$ cat src/rtl/rng_arb_pkg.sv
// Shared types and constants for the RNG round-robin arbiter.
// Holds the FSM state encoding and the counter-sizing helper.
package rng_arb_pkg;

  typedef enum logic [2:0] {
    ST_IDLE  = 3'd0,
    ST_GEN   = 3'd1,
    ST_WAIT  = 3'd2,
    ST_CHECK = 3'd3,
    ST_DONE  = 3'd4
  } state_t;

  localparam int DEFAULT_WIDTH = 4;

  // Cycles from the rng_gen strobe to the earliest rng_en response.
  localparam int RNG_LATENCY = 1;

  // Bits needed to hold values 0..max_val; never narrower than one bit.
  function automatic int cnt_width(input int max_val);
    return (max_val < 2) ? 1 : $clog2(max_val + 1);
  endfunction

endpackage

$ cat src/rtl/rr_arbiter.sv
// Combinational round-robin picker: first requester at or after last_grant+1,
// wrapping modulo NREQ.
module rr_arbiter
  import rng_arb_pkg::*;
#(
  parameter int NREQ = 4,
  parameter int IDW  = cnt_width(NREQ - 1)
) (
  input  logic [NREQ-1:0] i_req,
  input  logic [IDW-1:0]  i_last_grant,
  output logic [NREQ-1:0] o_grant,
  output logic [IDW-1:0]  o_idx,
  output logic            o_valid
);

  logic [IDW-1:0] w_cand;

  always_comb begin
    o_grant = '0;
    o_idx   = '0;
    o_valid = 1'b0;
    w_cand  = '0;
    for (int k = 1; k <= NREQ; k++) begin
      w_cand = IDW'((int'(i_last_grant) + k) % NREQ);
      if (!o_valid && i_req[w_cand]) begin
        o_valid         = 1'b1;
        o_idx           = w_cand;
        o_grant[w_cand] = 1'b1;
      end
    end
  end

endmodule

$ cat src/rtl/rng_arbiter.sv
// Shares one LFSR random source among NREQ requesters, redrawing values above
// each requester's inclusive limit and saturating once the retries run out.
module rng_arbiter
  import rng_arb_pkg::*;
#(
  parameter int NREQ      = 4,
  parameter int WIDTH     = DEFAULT_WIDTH,
  parameter int MAX_RETRY = 3,
  parameter int TIMEOUT   = 7
) (
  input  logic                  clk,
  input  logic                  rst,
  input  logic [NREQ-1:0]       req,
  input  logic [NREQ*WIDTH-1:0] limit,
  output logic [NREQ-1:0]       ack,
  output logic [WIDTH-1:0]      data_out,
  output logic                  clipped,
  output logic                  err,
  output logic                  rng_gen,
  input  logic                  rng_en,
  input  logic [WIDTH-1:0]      rng_value,
  output logic                  busy
);

  localparam int IDW = cnt_width(NREQ - 1);
  localparam int RW  = cnt_width(MAX_RETRY);
  // A WAIT window shorter than the RNG latency could never see a response.
  localparam int WAIT_LIMIT = (TIMEOUT > RNG_LATENCY) ? TIMEOUT : RNG_LATENCY;
  localparam int TW  = cnt_width(WAIT_LIMIT);

  state_t          r_state;
  state_t          w_next_state;

  logic [NREQ-1:0] r_grant;
  logic [IDW-1:0]  r_id;
  logic [IDW-1:0]  r_last_grant;
  logic [WIDTH-1:0] r_limit;
  logic [WIDTH-1:0] r_value;
  logic [WIDTH-1:0] r_result;
  logic [RW-1:0]   r_retry;
  logic [TW-1:0]   r_wait_cnt;
  logic            r_clip;
  logic            r_err;

  logic [NREQ-1:0] w_grant;
  logic [IDW-1:0]  w_grant_idx;
  logic            w_any_req;
  logic [WIDTH-1:0] w_sel_limit;
  logic            w_timeout;
  logic            w_in_range;
  logic            w_can_retry;

  rr_arbiter #(
    .NREQ (NREQ),
    .IDW  (IDW)
  ) u_rr_arbiter (
    .i_req        (req),
    .i_last_grant (r_last_grant),
    .o_grant      (w_grant),
    .o_idx        (w_grant_idx),
    .o_valid      (w_any_req)
  );

  always_comb begin
    w_sel_limit = '0;
    for (int i = 0; i < NREQ; i++) begin
      if (w_grant_idx == IDW'(i)) begin
        w_sel_limit = limit[i*WIDTH +: WIDTH];
      end
    end
  end

  assign w_timeout   = (r_wait_cnt == TW'(WAIT_LIMIT));
  assign w_in_range  = (r_value <= r_limit);
  assign w_can_retry = (r_retry < RW'(MAX_RETRY));

  always_ff @(posedge clk) begin
    if (rst) begin
      r_state <= ST_IDLE;
    end else begin
      r_state <= w_next_state;
    end
  end

  always_comb begin
    w_next_state = r_state;
    case (r_state)
      ST_IDLE: begin
        if (w_any_req) begin
          w_next_state = ST_GEN;
        end
      end
      ST_GEN: begin
        w_next_state = ST_WAIT;
      end
      ST_WAIT: begin
        if (rng_en) begin
          w_next_state = ST_CHECK;
        end else if (w_timeout) begin
          w_next_state = ST_DONE;
        end
      end
      ST_CHECK: begin
        if (w_in_range || !w_can_retry) begin
          w_next_state = ST_DONE;
        end else begin
          w_next_state = ST_GEN;
        end
      end
      ST_DONE: begin
        w_next_state = ST_IDLE;
      end
      default: begin
        w_next_state = ST_IDLE;
      end
    endcase
  end

  // Requester 0 must win first after reset, so last_grant starts at NREQ-1.
  always_ff @(posedge clk) begin
    if (rst) begin
      r_grant      <= '0;
      r_id         <= '0;
      r_last_grant <= IDW'(NREQ - 1);
      r_limit      <= '0;
      r_value      <= '0;
      r_result     <= '0;
      r_retry      <= '0;
      r_wait_cnt   <= '0;
      r_clip       <= 1'b0;
      r_err        <= 1'b0;
    end else begin
      case (r_state)
        ST_IDLE: begin
          if (w_any_req) begin
            r_grant  <= w_grant;
            r_id     <= w_grant_idx;
            r_limit  <= w_sel_limit;
            r_retry  <= '0;
            r_result <= '0;
            r_clip   <= 1'b0;
            r_err    <= 1'b0;
          end
        end
        ST_GEN: begin
          r_wait_cnt <= '0;
        end
        ST_WAIT: begin
          if (rng_en) begin
            r_value <= rng_value;
          end else if (w_timeout) begin
            r_err    <= 1'b1;
            r_result <= '0;
          end else begin
            r_wait_cnt <= r_wait_cnt + 1'b1;
          end
        end
        ST_CHECK: begin
          if (w_in_range) begin
            r_result <= r_value;
          end else if (w_can_retry) begin
            r_retry <= r_retry + 1'b1;
          end else begin
            r_result <= r_limit;
            r_clip   <= 1'b1;
          end
        end
        ST_DONE: begin
          r_last_grant <= r_id;
        end
        default: begin
          r_retry <= '0;
        end
      endcase
    end
  end

  assign ack      = (r_state == ST_DONE) ? r_grant : '0;
  assign data_out = (r_state == ST_DONE) ? r_result : '0;
  assign clipped  = (r_state == ST_DONE) && r_clip;
  assign err      = (r_state == ST_DONE) && r_err;
  assign rng_gen  = (r_state == ST_GEN);
  assign busy     = (r_state != ST_IDLE);

endmodule

$ cat config.mk
export PLATFORM = ihp-sg13g2
export DESIGN_NAME = rng_arbiter
export DESIGN_NICKNAME = d
export VERILOG_FILES = /design/src/rtl/rng_arb_pkg.sv /design/src/rtl/rr_arbiter.sv /design/src/rtl/rng_arbiter.sv
export SDC_FILE = /design/constraint.sdc
export NUM_CORES = 1
export LEC_CHECK = 0
export BUFFER_PORTS_ARGS = -buffer_cell sg13g2_buf_2
export CORE_MARGIN = 30
export CORE_UTILIZATION = 58
export CTS_BUF_LIST = sg13g2_buf_4
export DETAILED_ROUTE_END_ITERATION = 7
export HOLD_SLACK_MARGIN = 0.1
export PLACE_DENSITY_LB_ADDON = 0.12
export SYNTH_ARGS = -nofsm -noshare
export SYNTH_HDL_FRONTEND = slang
export SYNTH_SLANG_ARGS = --single-unit
$ cat constraint.sdc
create_clock -name clk -period 1.5 [get_ports clk]
set_input_delay 0.3 -clock clk [delete_from_list [all_inputs] [get_ports clk]]
set_output_delay 0.3 -clock clk [all_outputs]
set_load 0.005 [all_outputs]
==> results.sh <==
export IMPL_p_leak_nw=116.1
export IMPL_multi_input_area_mm2=0.001822
export IMPL_drv_fanout=0
export IMPL_fin_skew_ps=8.347
export IMPL_antenna_found_initial=0
export IMPL_n_tap_cell=0
export IMPL_synth_seq_cells=30
export IMPL_seq_area_mm2=0.001470
export IMPL_arrival_ps=1070
export IMPL_fin_nets=352
export IMPL_core_area_mm2=0.005770
export IMPL_powerDensity_mw_per_mm2=571.7
export IMPL_grt_usage_pct=4.973
export IMPL_holdBufCountCts=0
export IMPL_avgSynthCellArea_um2=14.39
export IMPL_setup_violations_final=0
export IMPL_p_int_mw=1.745
export IMPL_critPathRequiredTime_ps=1200
export IMPL_combPwrFrac_pct=28.3
export IMPL_rr_worst_depth=7
export IMPL_postSynthCellCount=239
export IMPL_ioPinCount=39
export IMPL_wl_per_cell_um=20.73
export IMPL_die_x_um=137.0
export IMPL_tightest_slew_ps=296.2
export IMPL_pwr_share_seq_pct=54.4
export IMPL_hold_path_class="in2reg"
export IMPL_wl_mm=6.738
export IMPL_cts_clk_slew_worst_paths_ps=40
export IMPL_cts_root_buf="buf_4"
export IMPL_switching_share_pct=26.93
export IMPL_cp_max_fo=8
export IMPL_holdWs_ps=254.3
export IMPL_cp_end_kind="primary output"
export IMPL_fp_dieH_um=137.0
export IMPL_max_freq_mhz=727.4
export IMPL_start_util_pct=59.59
export IMPL_hold_violations=0
export IMPL_num_fill_cells=297
export IMPL_final_setup_tns_ps=0
export IMPL_die_area_mm2=0.01877
export IMPL_clk_latency_ps=220
export IMPL_dp_cells=312
export IMPL_syn_cell_area_mm2=0.003438
export IMPL_fin_crit_sh_pct=91.65
export IMPL_synth_common_cells="dfrbpq_1, a21oi_1, o21ai_1"
export IMPL_fp_row_count=20
export IMPL_ir_drop_mv=2.576
export IMPL_power_switching_mw=0.6430
export IMPL_area_growth_pct=21.48
export IMPL_outcome="completed"
export IMPL_h_tree_depth=3
export IMPL_slew_violations=0
export IMPL_layoutNonFillerInstCount=325
export IMPL_drc_errors=0
export IMPL_avgViaCountPerCell=5.483
export IMPL_firstDrtPassIters=4
export IMPL_grt_pass1_wl_mm=10.86
export IMPL_portBuffers=38
export IMPL_seq_area_frac_synth_pct=42.75
export IMPL_via_count=1782
export IMPL_synth_top_area_cell="dfrbpq_1"
export IMPL_grt_max_degree=9
export IMPL_clk_path_buf_depth=2
export IMPL_hpwlAfterDp_mm=5.453
export IMPL_holdPathStages=3
export IMPL_cp_start_kind="register"
export IMPL_grt_pass1_vias=1868
export IMPL_clkPwrFrac_pct=17.3
export IMPL_synthFlopType="dfrbpq_1"
export IMPL_cts_tree="built"
export IMPL_max_slew_margin_pct=88.19
export IMPL_yosys_warnings=1
export IMPL_grt_remaining_overflow=0
export IMPL_synthTopCellsByArea="dfrbpq_1, a21oi_1, o21ai_1"
export IMPL_cap_violations=0
export IMPL_gp_congestion=0.5062
export IMPL_drive_above_1_share_pct=19.08
export IMPL_period_needed_ps=1375
export IMPL_synth_cell_type_count=30
export IMPL_cts_buffers_inserted=9
export IMPL_critPathKind="reg2out"
export IMPL_grt_setup_unrepaired="false"
export IMPL_yosysTopAreaCellShare_pct=42.75
export IMPL_antenna_cells=0
export IMPL_drtIter0Drc=97
export IMPL_synth_most_common_cell="dfrbpq_1"
export IMPL_numClockSinks=30
export IMPL_drtAntennaViolNets=0
flip-flops by register name (all words and copies together) (netlist names):
register	cells
r_grant	4
r_limit	4
r_result	4
r_value	4
r_state	3
r_wait_cnt	3
r_id	2
r_last_grant	2
r_retry	2
r_clip	1
r_err	1
power by group through the flow:
| stage | Sequential, mW | Clock, mW | Combinational [mW] |
|---|---|---|---|
| final | 1.30 | 0.412 | 0.677 |
| after global routing | 1.31 | 0.447 | 0.751 |
| after CTS | 1.30 | 0.423 | 0.673 |
| after detailed placement | 1.31 | 0 | 0.669 |
| after global placement | 1.31 | 0 | 0.661 |
| after floorplan | 1.28 | 0 | 0.516 |
cells in the final DEF (no fill, tap or decap), types with 2 or more instances in the layout:
cell and n:
buf_2 40, dfrbpq_1 30, tiehi 30, a21oi_1 25, o21ai_1 22, nand2_1 19, nor2_1 18, nor2b_1 15
buf_1 15, and2_1 14, nand2b_1 14, inv_1 12, a22oi_1 9, buf_4 9, nand3_1 8, a221oi_1 6
nor3_1 5, xnor2_1 4, nor2_2 4, nand3b_1 4, a21o_1 4, nor3_2 3, nor2b_2 3, or2_1 3
nand2b_2 2, nor4_1 2
timing repair:
item / CTS / global route
setup buffers: 0 / 2
endpoints found under the hold margin: 0 / 0
setup endpoints to repair: 0 / 6
resized for setup: 0 / 1
worst max-delay path: stages (launching register included):
cell and delay (ps):
dfrbpq_1 230, nor2_1 120, and2_2 180, buf_2 140
and2_1 110, buf_2 70
routing by layer:
metal | GRT usage, % | share of wire (%) | routed length [µm]
Metal2 | 13.02 | 57 | 3824
Metal5 | 0 | 0 | 0
Metal3 | 7.493 | 42 | 2824
Metal4 | 0 | 1.3 | 89
area by class of cell:
type	count	share of cell area (%)
Multi-Input combinational cell	189	43.61
Sequential cell	30	35.19
Timing Repair Buffer	55	11.29
Tie cell	30	5.213
Clock buffer	9	3.128
Inverter	10	1.303
Clock inverter	2	0.2606
through the flow:
step	instance area (µm²)	setup slack [ps]	utilization [%]	power (mW)
final	4177	125.2	72.39	2.388
after global routing	4177	24.28	72.39	2.508
after CTS	4160	64.76	72.11	2.394
after global placement	4012	149.0	69.53	1.969
after floorplan	3649	325.9	-	1.800
after detailed placement	4019	-12.89	69.65	1.978
logic make-up after synthesis:
| logic type | Yosys count | share of synthesized area (%) |
|---|---|---|
| xor gates and xnor gates | 4 | 1.689 |
| DFF | 30 | 42.75 |
| AOI/OAI and AO/OA | 66 | 19.25 |
| and+or+nand+nor | 119 | 31.98 |
| other | 1 | 0.2111 |
| buffers and inverters | 19 | 4.117 |
path summary, 6_finish.rpt:
kind | startpoint | endpoint | slack (ps)
setup / recovery | r_state[1] | ack[0] | 130
hold / removal | rng_value[1] | r_value[1] | 250
setup reg to reg | r_last_grant[1] | r_limit[0] | 170
hold reg to reg | r_result[0] | r_result[0] | 290
Note: power is estimated with default switching activity, not from simulation.
